[src/rtl/s3_chien_forney.sv]
`default_nettype none
// -----------------------------------------------------------------------------
// s3_chien_forney : serial Chien search + Forney magnitude, RS t=2 over GF(2^8)
// Optional macro CHIEN_ERRCNT_EN adds cs_nerr/cs_fail on cs_last.  Rev 1.0
// -----------------------------------------------------------------------------

module gf2m8_multi (
   input  logic [7:0] a_i,
   input  logic [7:0] b_i,
   output logic [7:0] p_o
);
   logic [7:0] w_acc;
   logic [7:0] w_sh;

   always_comb begin
      w_acc = 8'h00;
      w_sh  = a_i;
      for (int i = 0; i < 8; i++) begin
         if (b_i[i]) w_acc = w_acc ^ w_sh;
         w_sh = {w_sh[6:0], 1'b0} ^ (w_sh[7] ? 8'h1D : 8'h00);
      end
   end

   assign p_o = w_acc;
endmodule

module gf2m8_inverse (
   input  logic [7:0] a_i,
   output logic [7:0] inv_o
);
   // a^254 = prod of a^(2^k), k=1..7; yields 00 for a==00
   logic [7:0] w_sq  [0:7];
   logic [7:0] w_acc [0:7];

   assign w_sq[0]  = a_i;
   assign w_acc[0] = 8'h01;

   for (genvar i = 1; i < 8; i++) begin : g_pow
      gf2m8_multi u_sq  (.a_i(w_sq[i-1]),  .b_i(w_sq[i-1]), .p_o(w_sq[i]));
      gf2m8_multi u_acc (.a_i(w_acc[i-1]), .b_i(w_sq[i]),   .p_o(w_acc[i]));
   end

   assign inv_o = w_acc[7];
endmodule

module s3_chien_forney #(
   parameter int N = 255
) (
   input  logic       clk,
   input  logic       rst,
   input  logic       kes_done,
   input  logic [7:0] rs_lambda0,
   input  logic [7:0] rs_lambda1,
   input  logic [7:0] rs_lambda2,
   input  logic [7:0] rs_omega0,
   input  logic [7:0] rs_omega1,
   output logic       cs_busy,
   output logic       cs_valid,
   output logic [7:0] cs_pos,
   output logic [7:0] cs_err,
`ifdef CHIEN_ERRCNT_EN
   output logic [1:0] cs_nerr,
   output logic [0:0] cs_fail,
`endif
   output logic       cs_last
);
   function automatic logic [7:0] f_mul_a(input logic [7:0] x);
      return {x[6:0], 1'b0} ^ (x[7] ? 8'h1D : 8'h00);
   endfunction

   function automatic logic [7:0] f_div_a(input logic [7:0] x);
      return x[0] ? (((x ^ 8'h1D) >> 1) | 8'h80) : (x >> 1);
   endfunction

   function automatic logic [7:0] f_alpha_pow(input int e);
      logic [7:0] r;
      r = 8'h01;
      for (int i = 0; i < e; i++) r = f_mul_a(r);
      return r;
   endfunction

   localparam logic [7:0] c_X0   = f_alpha_pow(N - 1);
   localparam logic [7:0] c_K1   = f_alpha_pow((255 - (N - 1)) % 255);
   localparam logic [7:0] c_K2   = f_alpha_pow((510 - 2 * (N - 1)) % 255);
   localparam logic [7:0] c_PMAX = 8'(N - 1);

   typedef enum logic [1:0] {IDLE, SETUP, SCAN} state_t;

   state_t     state_q, state_d;
   logic       busy_q, busy_d;
   logic [7:0] l0_q, l0_d, l1_q, l1_d, l2_q, l2_d, w0_q, w0_d, w1_q, w1_d;
   logic [7:0] inv_q, inv_d, c1_q, c1_d, c2_q, c2_d, d1_q, d1_d, x_q, x_d;
   logic [7:0] cnt_q, cnt_d;
   logic       valid_q, valid_d, last_q, last_d;
   logic [7:0] pos_q, pos_d, err_q, err_d;

   logic [7:0] w_c1, w_c2, w_d1, w_inv, w_om, w_xo, w_mag;
   logic       w_root;

   gf2m8_multi   u_m_c1  (.a_i(l1_q), .b_i(c_K1),  .p_o(w_c1));
   gf2m8_multi   u_m_c2  (.a_i(l2_q), .b_i(c_K2),  .p_o(w_c2));
   gf2m8_multi   u_m_d1  (.a_i(w1_q), .b_i(c_K1),  .p_o(w_d1));
   gf2m8_inverse u_inv   (.a_i(l1_q), .inv_o(w_inv));
   gf2m8_multi   u_m_xo  (.a_i(x_q),  .b_i(w_om),  .p_o(w_xo));
   gf2m8_multi   u_m_err (.a_i(w_xo), .b_i(inv_q), .p_o(w_mag));

   // Lambda(alpha^-p) and Omega(alpha^-p) from the running terms
   assign w_root = ((l0_q ^ c1_q ^ c2_q) == 8'h00);
   assign w_om   = w0_q ^ d1_q;

`ifdef CHIEN_ERRCNT_EN
   logic [1:0] nroot_q, nroot_d, nerr_q, nerr_d, w_nsum, w_deg;
   logic       l1z_q, l1z_d, fail_q, fail_d;

   assign w_nsum = (w_root && nroot_q != 2'd3) ? nroot_q + 2'd1 : nroot_q;
   assign w_deg  = (l2_q != 8'h00) ? 2'd2 : (l1_q != 8'h00) ? 2'd1 : 2'd0;
`endif

   always_comb begin
      state_d = state_q;
      busy_d  = busy_q;
      l0_d    = l0_q;
      l1_d    = l1_q;
      l2_d    = l2_q;
      w0_d    = w0_q;
      w1_d    = w1_q;
      inv_d   = inv_q;
      c1_d    = c1_q;
      c2_d    = c2_q;
      d1_d    = d1_q;
      x_d     = x_q;
      cnt_d   = cnt_q;
      valid_d = 1'b0;
      pos_d   = 8'h00;
      err_d   = 8'h00;
      last_d  = 1'b0;
`ifdef CHIEN_ERRCNT_EN
      nroot_d = nroot_q;
      l1z_d   = l1z_q;
      nerr_d  = 2'd0;
      fail_d  = 1'b0;
`endif
      // busy spans the cs_last cycle, so a kes_done in that cycle is dropped
      if (last_q) busy_d = 1'b0;
      case (state_q)
         IDLE: begin
            if (kes_done && !busy_q) begin
               state_d = SETUP;
               busy_d  = 1'b1;
               l0_d    = rs_lambda0;
               l1_d    = rs_lambda1;
               l2_d    = rs_lambda2;
               w0_d    = rs_omega0;
               w1_d    = rs_omega1;
`ifdef CHIEN_ERRCNT_EN
               nroot_d = 2'd0;
               l1z_d   = 1'b0;
`endif
            end
         end
         SETUP: begin
            inv_d   = w_inv;
            c1_d    = w_c1;
            c2_d    = w_c2;
            d1_d    = w_d1;
            x_d     = c_X0;
            cnt_d   = c_PMAX;
            state_d = SCAN;
         end
         SCAN: begin
            valid_d = 1'b1;
            pos_d   = cnt_q;
            err_d   = w_root ? w_mag : 8'h00;
            last_d  = (cnt_q == 8'h00);
            c1_d    = f_mul_a(c1_q);
            c2_d    = f_mul_a(f_mul_a(c2_q));
            d1_d    = f_mul_a(d1_q);
            x_d     = f_div_a(x_q);
            cnt_d   = cnt_q - 8'h01;
`ifdef CHIEN_ERRCNT_EN
            nroot_d = w_nsum;
            l1z_d   = l1z_q | (w_root && l1_q == 8'h00);
            if (cnt_q == 8'h00) begin
               nerr_d = w_nsum;
               fail_d = (w_nsum != w_deg) || l1z_d;
            end
`endif
            if (cnt_q == 8'h00) state_d = IDLE;
         end
         default: state_d = IDLE;
      endcase
   end

   always_ff @(posedge clk or posedge rst) begin
      if (rst) begin
         state_q <= IDLE;
         busy_q  <= 1'b0;
         l0_q    <= 8'h00;
         l1_q    <= 8'h00;
         l2_q    <= 8'h00;
         w0_q    <= 8'h00;
         w1_q    <= 8'h00;
         inv_q   <= 8'h00;
         c1_q    <= 8'h00;
         c2_q    <= 8'h00;
         d1_q    <= 8'h00;
         x_q     <= 8'h00;
         cnt_q   <= 8'h00;
         valid_q <= 1'b0;
         pos_q   <= 8'h00;
         err_q   <= 8'h00;
         last_q  <= 1'b0;
`ifdef CHIEN_ERRCNT_EN
         nroot_q <= 2'd0;
         l1z_q   <= 1'b0;
         nerr_q  <= 2'd0;
         fail_q  <= 1'b0;
`endif
      end else begin
         state_q <= state_d;
         busy_q  <= busy_d;
         l0_q    <= l0_d;
         l1_q    <= l1_d;
         l2_q    <= l2_d;
         w0_q    <= w0_d;
         w1_q    <= w1_d;
         inv_q   <= inv_d;
         c1_q    <= c1_d;
         c2_q    <= c2_d;
         d1_q    <= d1_d;
         x_q     <= x_d;
         cnt_q   <= cnt_d;
         valid_q <= valid_d;
         pos_q   <= pos_d;
         err_q   <= err_d;
         last_q  <= last_d;
`ifdef CHIEN_ERRCNT_EN
         nroot_q <= nroot_d;
         l1z_q   <= l1z_d;
         nerr_q  <= nerr_d;
         fail_q  <= fail_d;
`endif
      end
   end

   assign cs_busy  = busy_q;
   assign cs_valid = valid_q;
   assign cs_pos   = pos_q;
   assign cs_err   = err_q;
   assign cs_last  = last_q;
`ifdef CHIEN_ERRCNT_EN
   assign cs_nerr  = nerr_q;
   assign cs_fail  = fail_q;
`endif
endmodule
`default_nettype wire
[config.mk]
export PLATFORM = asap7
export DESIGN_NAME = s3_chien_forney
export DESIGN_NICKNAME = d
export VERILOG_FILES = /design/src/rtl/s3_chien_forney.sv
export SDC_FILE = /design/constraint.sdc
export NUM_CORES = 1
export LEC_CHECK = 0
export ABC_CLOCK_PERIOD_IN_PS = 3630
export BUFFER_PORTS_ARGS = -buffer_cell BUFx3_ASAP7_75t_R
export CORE_MARGIN = 2.5
export CORE_UTILIZATION = 41
export CORNER = BC
export DETAILED_ROUTE_END_ITERATION = 12
export PLACE_DENSITY = 0.57
export SLEW_MARGIN = 15
export SYNTH_ARGS = -nofsm -noshare
export SYNTH_HDL_FRONTEND = slang
export SYNTH_SLANG_ARGS = --single-unit
[constraint.sdc]
# times in ps, capacitances in fF
create_clock -name clk -period 3630 [get_ports clk]
set_input_delay 0 -clock clk [delete_from_list [all_inputs] [get_ports clk]]
set_output_delay 0 -clock clk [all_outputs]
set_load 1 [all_outputs]
Word-level counts from Yosys, hierarchy flattened --
Cells that the tools add are included.
Storage, ports and cells: logic and storage cells 515, output and inout port bits 19, bits in registers 109
Operators by class: add/sub/neg operators 1, bitwise logic cells 228, mux-type cells 257, reductions and logical operators 8, equal/unequal tests 4
Operators with widths (count):
- $xor A8 B8 Y8 | 126
- $mux W8 | 125
- $xor A8 B5 Y8 | 94
- $mux W5 | 113
- $pmux W8 S2 | 5
- $logic_not A8 Y1 | 2
- $sub A8 B1 Y8 const B | 1
- $mux W7 | 1
- $not A1 Y1 const A | 7
- $mux W1 | 6
- $mux W2 | 3
- $mux W6 | 1
- $pmux W2 S3 | 1
- $mux W4 | 1
- $ne A2 B2 Y1 const B | 2
- $not A4 Y4 | 1
- $reduce_and A2 Y1 | 2
- $mux W3 | 1
- $eq A2 B1 Y1 const B | 1
- $eq A2 B2 Y1 const B | 1
- $logic_not A2 Y1 | 1
- $reduce_bool A2 Y1 | 1
- $logic_and A1 B1 Y1 | 1
- $logic_not A1 Y1 | 1

Depth between registers and ports, before layout --
Gate-level depths: netlist (run 1).
depth after elaboration 127, gate-level depth with buffers 54, depth with buffers taken out 45

Hierarchy --
A second synthesis (run 1) with hierarchy kept.
Second synthesis, totals: cells, all modules 3656, area, all modules 479.055 µm²
Modules (own cells, without submodules):
- gf2m8_multi (u_inv.g_pow[1].u_acc ...) | times used 18, area each 20.922 µm², cells an instance 163
- s3_chien_forney | times used 1, area each 81.458 µm², cells an instance 552
- gf2m8_multi (u_m_c1) | times used 1, area each 20.908 µm², cells an instance 168
- gf2m8_inverse | times used 1, area each 0.087 µm², cells an instance 2

Least setup slack after synthesis (run 1) --
Ideal clock, no wire load.
path kind reg-to-reg, from reg l1_q[7], to reg inv_q[4], stages on the path, launching flop included 51, period minus slack after synthesis 1207.5 ps, path buffers 5, required time 3615.3 ps, arrival time 1192.8 ps, slack 2422.5 ps, cells stage by stage DFFASRHQNx1 BUFx6f XOR2x2 OR2x2 XNOR2x1 AO21x2 NAND3x1 BUFx6f AOI211x1 OR3x1 AO21x1 AO22x2 AO21x1 AND2x2 AND3x1 XOR2x2 XNOR2x1 XNOR2x2 [15 not listed] NOR3x1 OR2x2 BUFx6f OA21x2 OR4x1 BUFx3 AND3x1 XOR2x2 XNOR2x1 XNOR2x2 XNOR2x1 XOR2x1 XOR2x2 XNOR2x2 XNOR2x2 AND4x2 OA21x2 OA31x2
On the way: cells in the longest elaborated chain, start to end 124
RTL lines:
- start: declaration | line 91 | logic [7:0] l0_q, l0_d, l1_q, l1_d, l2_q, l2_d, w0_q, w0_d, w1_q, w1_d;
- start signal: assignment | line 223 | l1_q <= l1_d;
- $mux W5 or $mux W8 (tied branches) | line 20, 19
- $xor A8 B8 Y8, on equally long branches
- $xor A8 B8 Y8 or $mux W8 (tied branches) | line 19 | if (b_i[i]) w_acc = w_acc ^ w_sh;
- $mux W8 or $xor A8 B8 Y8 (tied branches) | line 19
- $xor A8 B8 Y8 or $mux W8 (tied branches) | line 19
- $mux W8 or $xor A8 B8 Y8 (tied branches) | line 19
- $xor A8 B8 Y8 or $mux W8 (tied branches) | line 19
- $mux W8 or $xor A8 B8 Y8 (tied branches) | line 19
- [108 not listed]
- $xor A8 B8 Y8 | line 19
- $mux W8 | line 19
- $xor A8 B8 Y8 | line 19
- $mux W8 | line 19
- $xor A8 B8 Y8 | line 19
- $mux W8 | line 19
- $xor A8 B8 Y8 | line 19
- $mux W8 * | line 19
- end signal: assignment | line 227 | inv_q <= inv_d;
- end: declaration | line 92 | logic [7:0] inv_q, inv_d, c1_q, c1_d, c2_q, c2_d, d1_q, d1_d, x_q, x_d;
Every way passes the cells marked *; elsewhere a longest branch is shown, timed or not. A chain may end at the register's enable or synchronous reset.

Worst setup path in the final report (run 1) --
from reg l1_q[6], to reg inv_q[4]
On the way: cells in the longest elaborated chain, start to end 124
RTL lines (line):
- $xor A8 B8 Y8
- $xor A8 B8 Y8 | 19
- $mux W8 | 19
- $xor A8 B8 Y8 | 19
- $mux W8 | 19
- $xor A8 B8 Y8 | 19
- $mux W8 | 19
- $xor A8 B8 Y8 | 19
- [108 not listed]
- $xor A8 B8 Y8 | 19
- $mux W8 | 19
- $xor A8 B8 Y8 | 19
- $mux W8 | 19
- $xor A8 B8 Y8 | 19
- $mux W8 | 19
- $xor A8 B8 Y8 | 19
- $mux W8 * | 19
Marked as above.

==> results.json, run 1 <==
{
  "status": "finished clean",
  "start_util_pct": 41.8,
  "post_route_cells_drive_above_1_share_pct": 53.5,
  "endpoint_kind": "flop",
  "timing_hold_violations_final": 0,
  "max_cap_violations": 0,
  "max-slew-margin-rel_pct": 35.2,
  "post_synthesis_average_cell_area_sq_um": 0.131,
  "number_of_vias_after_detailed_routing": 20500,
  "ctsLongestPathBuffers": 2,
  "max_stage_delay_ps": 108,
  "fp.coreArea_sq_um": 710,
  "arrival_ps": 1525,
  "largest_net_degree_at_the_start_of_global_routing": 63,
  "synthDominantAreaCellType": "XNOR2x2",
  "filler_cell_count": 3646,
  "yosys_register_bits": 109,
  "synth_sequential_area_ratio_pct": 13.9,
  "clock_skew_ps": 4.08,
  "synthArstFlopShare_pct": 100,
  "multiInputGateArea_sq_um": 241,
  "worst-endpoint-required_ps": 3661,
  "nNetsFinal": 2522,
  "syn-instance-count": 2267,
  "yosys_warnings": 1,
  "worstHoldPathType": "primary input to flop",
  "drt_first_iter_violations": 346,
  "rows": 98,
  "min_period_ps": 1494,
  "critPathMaxFanout": 26,
  "ctsHtreeMaxLevel": 3,
  "cts.hold.buffers_added": 145,
  "cts_made_buffers": 9,
  "cts_tree": "done",
  "vias_in_the_first_global_route": 18600,
  "place_inst": 2567,
  "final-setup-viol-count": 0,
  "die_height_um": 31.9,
  "track_usage_pct": 7.57,
  "cts_resized": 0,
  "post_dp_cell_area_sq_um": 303,
  "clkSlewWorstSetupHoldPaths_ps": 17,
  "ant_nets": 0,
  "tns_ps": 0,
  "setup.worst_path.start_class": "flop",
  "finalNonFillerCells": 2730,
  "cts.root.buffer_cell": "BUFx8",
  "avgViaCountPerCell": 7.51,
  "global_route_wire_length_before_repair_mm": 10.1,
  "finalWeightedCongestion": 0.568,
  "total_area_of_sequential_cells_sq_um": 41.3,
  "dp_hpwl_mm": 4.93,
  "port-buffer-count": 61,
  "crit_path_frequent_cell": "XNOR2x1",
  "die_ar_sq_um": 1020,
  "ioPinCount": 62,
  "cp_slowest_cell": "DFFASRHQNx1",
  "finalMaxSlewViolations": 0,
  "num_antenna_cells": 0,
  "area_growth_pct": 6.96,
  "synth_flop_cell": "DFFASRHQNx1",
  "drt-wirelength-per-cell_um": 2.40,
  "fmaxAchievable_ghz": 0.669,
  "detailedRoute.firstPassIterationCount": 4,
  "syn_std_cell_area_sq_um": 297,
  "rsz0062_at_grt": "no",
  "synth.most_common_cell": "XNOR2x2",
  "route.final.wire_length_mm": 6.55,
  "die_w_um": 31.9,
  "period_share_pct": 41.2,
  "tightest_slew_ps": 207,
  "yosysTopAreaCellShare_pct": 30.2,
  "netlist_top_cells_count": "XNOR2x2 (559), AND2x2 (192), NOR2x1 (144)",
  "cts_setup_buffers": 0,
  "cts.sink_count": 109,
  "globalRoute.totalOverflow": 0,
  "criticalPathCategory": "flop to flop",
  "drcViolationCount": 0,
  "ys_top_cells_by_area": "XNOR2x2 (30%), DFFASRHQNx1 (14%), AND2x2 (5.7%), XOR2x2 (4.6%), NOR2x1 (4.2%)",
  "clk_latency_ps": 47,
  "netlist_cell_types": 51,
  "postLayoutCellArea_sq_um": 317
}
-- critical path, delay by kind of cell (launching register included) --
kind                   cells  cell delay (ps)
AO/OA/AOI/OAI              9              220
AND/OR/NAND/NOR           16              538
flip-flops                 1              108
XOR/XNOR                  19              525
buffers and inverters      1               53
-- logic make-up (layout without fill, tap and decap cells) --
family / Yosys count / in the layout / share of synthesized area, %
XOR/XNOR: 699 / 699 / 38.0
buffers and inverters: 198 / 307 / 4.94
AND/OR/NAND/NOR: 780 / 780 / 24.5
AO/OA/AOI/OAI: 479 / 479 / 18.5
adder cells (fa/ha/maj): 1 / 1 / 0.0442
other: 1 / 109 / 0.0147
flip-flops: 109 / 109 / 13.9
-- layout make-up --
cell class | instances | share of cell area, %
tie | 109 | 1.50
multi-input combinational | 1959 | 75.8
sequential | 109 | 13.0
clock buffer | 9 | 0.496
clock inverter | 7 | 0.528
inverter | 76 | 1.08
tap | 246 | 2.26
timing repair buffer | 215 | 5.27
-- sequential cells by signal, indices dropped and copies added, names as in the netlist --
name      count
d1_q          8
l2_q          8
w0_q          8
inv_q         8
l0_q          8
state_q       2
c1_q          8
cs_busy       1
cnt_q         8
cs_err        8
l1_q          8
x_q           8
w1_q          8
cs_valid      1
c2_q          8
cs_last       1
cs_pos        8
-- layer usage --
metal	vias up	routed length [um]	GRT usage, %
M6	0	0	0
M7	-	0	0
M2	11800	2830	18.9
M4	62	386	1.11
M5	0	77	0.815
M1	7829	-	-
M3	820	3260	15.7
-- metrics by stage --
step / setup slack, ps / hold WS, ps / utilization [%]
2_1_floorplan: 2422 / 4.88 / -
5_1_grt: 2090 / 0.830 / 44.7
6_report: 2136 / 1.82 / 44.7
3_5_place_dp: 2151 / 15.7 / 42.7
3_3_place_gp: 2174 / 15.6 / 42.7
4_1_cts: 2147 / 0.189 / 44.7
-- final timing paths --
kind                               start  slack [ps]  cells after the start        to
max                              l1_q[6]        2136                     45  inv_q[4]
min                        rs_lambda1[4]           2                      5   l1_q[4]
max reg2reg                      l1_q[6]        2136                     45  inv_q[4]
min reg2reg                      c1_q[0]          44                      1   c1_q[0]
max in group asynchronous            rst        3492                      6   c2_q[1]
min in group asynchronous            rst          11                      5   w0_q[2]
-- layout by cell type, fill, tap and decap left out, drive strengths merged, types with 7 or more instances in the layout --
cell,netlist,layout
AO211,12,12
INV,76,79
AND4,25,25
OA211,49,49
OA21,108,108
NOR3,11,11
AOI22,18,18
AOI21,48,48
TIEHI,1,109
NOR2,144,144
AO221,10,10
OR2,40,40
AOI211,17,17
AND3,110,110
XOR2,86,86
AO21,138,138
DFFASRHQN,109,109
OR3,69,69
AO32,7,7
OAI22,13,13
BUF,122,224
XNOR2,613,613
NAND3,30,30
OAI21,25,25
OR4,24,24
NAND2,130,130
AO22,23,23
AND2,194,194
Power of run 1 is not shown: default switching activity piles up to over one toggle a cycle in this logic, so the estimate is an artifact.
==> inputs of run 2 (changes only) <==
--- a/config.mk
+++ b/config.mk
@@ -5,13 +5,13 @@
 export SDC_FILE = /design/constraint.sdc
 export NUM_CORES = 1
 export LEC_CHECK = 0
-export ABC_CLOCK_PERIOD_IN_PS = 3630
+export ABC_CLOCK_PERIOD_IN_PS = 1360
 export BUFFER_PORTS_ARGS = -buffer_cell BUFx3_ASAP7_75t_R
 export CORE_MARGIN = 2.5
 export CORE_UTILIZATION = 41
 export CORNER = BC
 export DETAILED_ROUTE_END_ITERATION = 12
-export PLACE_DENSITY = 0.57
+export PLACE_DENSITY = 0.59
 export SLEW_MARGIN = 15
 export SYNTH_ARGS = -nofsm -noshare
 export SYNTH_HDL_FRONTEND = slang
==> constraint.sdc (replaced) <==
# times in ps, capacitances in fF
create_clock -name clk -period 1360 [get_ports clk]
set_input_delay 0 -clock clk [delete_from_list [all_inputs] [get_ports clk]]
set_output_delay 0 -clock clk [all_outputs]
set_load 1 [all_outputs]
==> run 2 against run 1 <==
Register-to-register slack worse by 2100 ps; hold slack worse by 0.40 ps; sequential share of layout area about the same; worst setup slack worse by 2100 ps; die area unchanged; critical endpoint unchanged.
==> results.json, run 2 (synthesized netlist as in run 1, its figures left out) <==
{
  "die_w_um": 31.9,
  "drt-wirelength-per-cell_um": 2.43,
  "ioPinCount": 62,
  "reg2reg_from": "l1_q[7]",
  "endpoint_kind": "flop",
  "setup.worst_path.start_class": "flop",
  "tightest_slew_ps": 218,
  "max-slew-margin-rel_pct": 31.8,
  "area_growth_pct": 7.14,
  "cts_tree": "done",
  "timing.critical_path.from": "l1_q[7]",
  "fp.coreArea_sq_um": 710,
  "max_stage_delay_ps": 44,
  "fmaxAchievable_ghz": 0.752,
  "mostFrequentLayoutCells": "XNOR2x2 (560), AND2x2 (191), NOR2x1 (144)",
  "crit_path_frequent_cell": "XNOR2x2",
  "start_util_pct": 41.8,
  "final-setup-viol-count": 0,
  "num_antenna_cells": 0,
  "ant_nets": 0,
  "ctsLongestPathBuffers": 2,
  "number_of_vias_after_detailed_routing": 20600,
  "post_route_cells_drive_above_1_share_pct": 53.7,
  "clk_latency_ps": 46,
  "routedLengthm2_mm": 2.80,
  "max_cap_violations": 0,
  "crit-reg2reg-capture": "inv_q[4]",
  "die_height_um": 31.9,
  "cts.sink_count": 109,
  "highest_layer": "M5",
  "detailedRoute.firstPassIterationCount": 4,
  "worst_hold_path.num_cells": 5,
  "filler_cell_count": 3637,
  "port-buffer-count": 61,
  "worstHoldPathType": "primary input to flop",
  "min_period_ps": 1330,
  "wl_m3_mm": 3.34,
  "mostFrequentLayoutCell": "XNOR2x2",
  "reg2reg_setup_slack_ps": 30,
  "ctsHtreeMaxLevel": 3,
  "worst-endpoint-required_ps": 1391,
  "clkSlewWorstSetupHoldPaths_ps": 18,
  "post_dp_cell_area_sq_um": 305,
  "rows": 98,
  "avgViaCountPerCell": 7.53,
  "cts.root.buffer_cell": "BUFx8",
  "tns_ps": 0,
  "clock_skew_ps": 4.13,
  "postLayoutCellArea_sq_um": 318,
  "nNetsFinal": 2525,
  "rsz0062_at_grt": "no",
  "finalMaxSlewViolations": 0,
  "track_usage_pct": 7.61,
  "vias_in_the_first_global_route": 18600,
  "global_route_wire_length_before_repair_mm": 10.1,
  "timing_hold_violations_final": 0,
  "arrival_ps": 1361,
  "finalWeightedCongestion": 0.586,
  "dp_hpwl_mm": 5.03,
  "globalRoute.totalOverflow": 0,
  "drcViolationCount": 0,
  "reg2regPathDepth": 46,
  "route.final.wire_length_mm": 6.63,
  "status": "finished clean",
  "detailroute.wirelength.m4_um": 399,
  "holdCritStartpoint": "rs_lambda2[6]",
  "period_share_pct": 97.8,
  "drt_first_iter_violations": 436,
  "cp_slowest_cell": "DFFASRHQNx1",
  "critPathMaxFanout": 16,
  "largest_net_degree_at_the_start_of_global_routing": 66,
  "cts_made_buffers": 9,
  "criticalPathCategory": "flop to flop",
  "hold-path-endpoint": "l2_q[6]",
  "die_ar_sq_um": 1020
}
==> run 2: how the worst max path moves through the flow <==
stage                     cells past startpoint        to  slack (ps)
after CTS                                    45  inv_q[4]           6
after global routing                         45  inv_q[4]           2
after floorplan                              50  inv_q[4]         152
final                                        46  inv_q[4]          30
after global placement                       45  inv_q[4]          26
after detailed placement                     45  inv_q[4]          11
==> run 2: critical path, delay by kind of cell, from the launching register on <==
family / cells / cell delay (ps)
AND/OR/NAND/NOR: 13 / 351
AO/OA/AOI/OAI: 9 / 230
flip-flops: 1 / 44
buffers and inverters: 2 / 49
XOR/XNOR: 22 / 616
==> run 2: what timing repair did <==
item / in CTS / in global routing
endpoints found under the setup margin: 0 / 7
hold buffers: 119 / 1
resized for setup: 0 / 4
endpoints found under the hold margin: 43 / 1
setup buffers: 0 / 11
==> run 2: cell type report <==
| cell class | instances | area [sq um] | share of cell area [%] |
|---|---|---|---|
| inverters | 76 | 3.43 | 1.08 |
| multi-input cells | 1959 | 241 | 75.8 |
| clock inverters | 4 | 0.627 | 0.197 |
| well taps | 246 | 7.17 | 2.26 |
| repair buffers | 218 | 17.5 | 5.50 |
| tie cells | 109 | 4.77 | 1.50 |
| clock buffers | 12 | 2.22 | 0.697 |
| flip-flops and latches | 109 | 41.3 | 13.0 |
==> run 2: metal layers <==
metal,vias up,track usage [%]
M7,-,0
M6,0,0
M5,0,0.955
M4,61,0.877
M3,880,16.0
M2,11800,18.8
M1,7834,-
==> run 2: per-stage QoR <==
stage | instances | setup slack (ps) | utilization (%) | hold WS (ps)
finish | 2733 | 29.8 | 44.8 | 1.42
floorplan | 2375 | 152 | - | 4.88
global route | 2733 | 1.90 | 44.8 | 0.354
detailed placement | 2586 | 10.6 | 43.0 | 15.6
global placement | 2586 | 25.9 | 43.0 | 15.6
CTS | 2721 | 6.43 | 44.6 | 0.0551
Power of run 2 is left out for the same reason.
==> inputs of run 3 (changes only) <==
--- a/config.mk
+++ b/config.mk
@@ -8,10 +8,10 @@
 export ABC_CLOCK_PERIOD_IN_PS = 1360
 export BUFFER_PORTS_ARGS = -buffer_cell BUFx3_ASAP7_75t_R
 export CORE_MARGIN = 2.5
-export CORE_UTILIZATION = 41
+export CORE_UTILIZATION = 58
 export CORNER = BC
 export DETAILED_ROUTE_END_ITERATION = 12
-export PLACE_DENSITY = 0.59
+export PLACE_DENSITY = 0.78
 export SLEW_MARGIN = 15
 export SYNTH_ARGS = -nofsm -noshare
 export SYNTH_HDL_FRONTEND = slang
==> run 3 against run 2 <==
Hold slack is essentially flat; core utilization grew 18 points; count of clock-buffer cells in the layout shrank 2; flip-flop and latch count is the same; routed wire length shrank 6.3%; clock skew grew 0.91 ps; sequential share of layout area is essentially flat; critical path depth is the same; worst setup slack lost 2.6 ps; register-to-register slack lost 3 ps; via count grew 1.0%.
==> results.json, run 3 (synthesized netlist as in run 1, its figures left out) <==
{
  "global_route_wire_length_before_repair_mm": 9.68,
  "period_share_pct": 98.0,
  "postLayoutCellArea_sq_um": 317,
  "port-buffer-count": 61,
  "max_cap_violations": 0,
  "largest_net_degree_at_the_start_of_global_routing": 69,
  "final.setup.worst_slack_ps": 27.2,
  "clkSlewWorstSetupHoldPaths_ps": 18,
  "nNetsFinal": 2543,
  "drcViolationCount": 0,
  "worstHoldPathType": "primary input to async pin",
  "clock_skew_ps": 5.04,
  "worst-endpoint-required_ps": 1390,
  "criticalPathCategory": "flop to flop",
  "crit_path_frequent_cell": "XNOR2x2",
  "finalWeightedCongestion": 0.589,
  "setup.worst_path.start_class": "flop",
  "multiInputGateArea_sq_um": 241,
  "ioPinCount": 62,
  "num_antenna_cells": 0,
  "globalRoute.totalOverflow": 0,
  "cts_tree": "done",
  "avgViaCountPerCell": 7.78,
  "timing_hold_violations_final": 0,
  "ant_nets": 0,
  "ctsLongestPathBuffers": 2,
  "min_period_ps": 1333,
  "track_usage_pct": 9.51,
  "cts_made_buffers": 9,
  "post_route_cells_drive_above_1_share_pct": 54.0,
  "number_of_vias_after_detailed_routing": 20800,
  "area_growth_pct": 6.91,
  "mostFrequentLayoutCell": "XNOR2x2",
  "post_dp_cell_area_sq_um": 303,
  "die_w_um": 27.6,
  "max_stage_delay_ps": 62,
  "clk_latency_ps": 47,
  "start_util_pct": 58.7,
  "cts.sink_count": 109,
  "arrival_ps": 1363,
  "cts.root.buffer_cell": "BUFx8",
  "drt-wirelength-per-cell_um": 2.32,
  "final-setup-viol-count": 0,
  "critPathMaxFanout": 13,
  "tightest_slew_ps": 228,
  "ctsHtreeMaxLevel": 3,
  "route.final.wire_length_mm": 6.21,
  "drt_first_iter_violations": 362,
  "mostFrequentLayoutCells": "XNOR2x2 (560), AND2x2 (191), NOR2x1 (144)",
  "total_area_of_sequential_cells_sq_um": 41.3,
  "filler_cell_count": 2475,
  "pre_cts_ws_ps": 7.49,
  "die_ar_sq_um": 763,
  "die_height_um": 27.6,
  "detailedRoute.firstPassIterationCount": 5,
  "rows": 83,
  "reg2regPathDepth": 46,
  "dp_hpwl_mm": 4.65,
  "fmaxAchievable_ghz": 0.750,
  "status": "finished clean",
  "max-slew-margin-rel_pct": 28.9,
  "fp.coreArea_sq_um": 506,
  "vias_in_the_first_global_route": 18800,
  "cp_slowest_cell": "DFFASRHQNx1",
  "endpoint_kind": "flop",
  "finalMaxSlewViolations": 0
}
-- run 3: changes by cell type in the layout (fill, tap and decap cells not counted), sizes merged --
cell     before  now
BUF         230  246
CKINVDC       1    3
-- run 3: cell type report --
type,count,area share (%)
multi-input cells,1959,75.9
inverters,76,1.08
well taps,166,1.53
tie cells,109,1.50
clock inverters,6,0.404
repair buffers,236,5.96
clock buffers,10,0.570
flip-flops and latches,109,13.0
-- run 3: what timing repair did --
action / CTS / global route
hold endpoints to repair: 90 / 2
gates resized for setup: 0 / 4
hold buffers: 134 / 2
setup buffers: 0 / 13
endpoints found under the setup margin: 0 / 7
-- run 3: layer usage --
metal	routed length (um)	up-vias	track usage, %
M1	-	7872	-
M3	3240	1224	20.7
M4	577	75	1.40
M2	2300	11600	22.3
M5	91	0	1.13
M6	0	0	0
M7	0	-	0
-- run 3: path summary, 6_finish.rpt --
check / endpoint / slack (ps) / from
min: w0_q[2] / 1 / rst
max reg2reg: inv_q[4] / 27 / l1_q[5]
min reg2reg: c1_q[0] / 44 / c1_q[0]
max: inv_q[4] / 27 / l1_q[5]
max in group asynchronous: l2_q[7] / 1226 / rst
min in group clk: l1_q[4] / 2 / rs_lambda1[4]
-- run 3: worst max-delay path, delay by kind of cell (launching register included) --
family,cells,cell delay [ps]
xor gates and xnor gates,19,512
and+or+nand+nor,17,457
AOI/OAI and AO/OA,7,192
buffers and inverters,3,70
DFF,1,62
-- run 3: stage by stage --
stage | util (%) | hold WS (ps) | cells | setup TNS (ps)
after global placement | 59.9 | 15.5 | 2506 | 0
after global routing | 62.7 | 0.392 | 2671 | -1.60
after floorplan | - | 4.88 | 2375 | 0
after CTS | 62.4 | 0.0704 | 2656 | 0
final | 62.7 | 1.42 | 2671 | 0
after detailed placement | 59.9 | 15.6 | 2506 | 0
Power of run 3 is left out for the same reason.
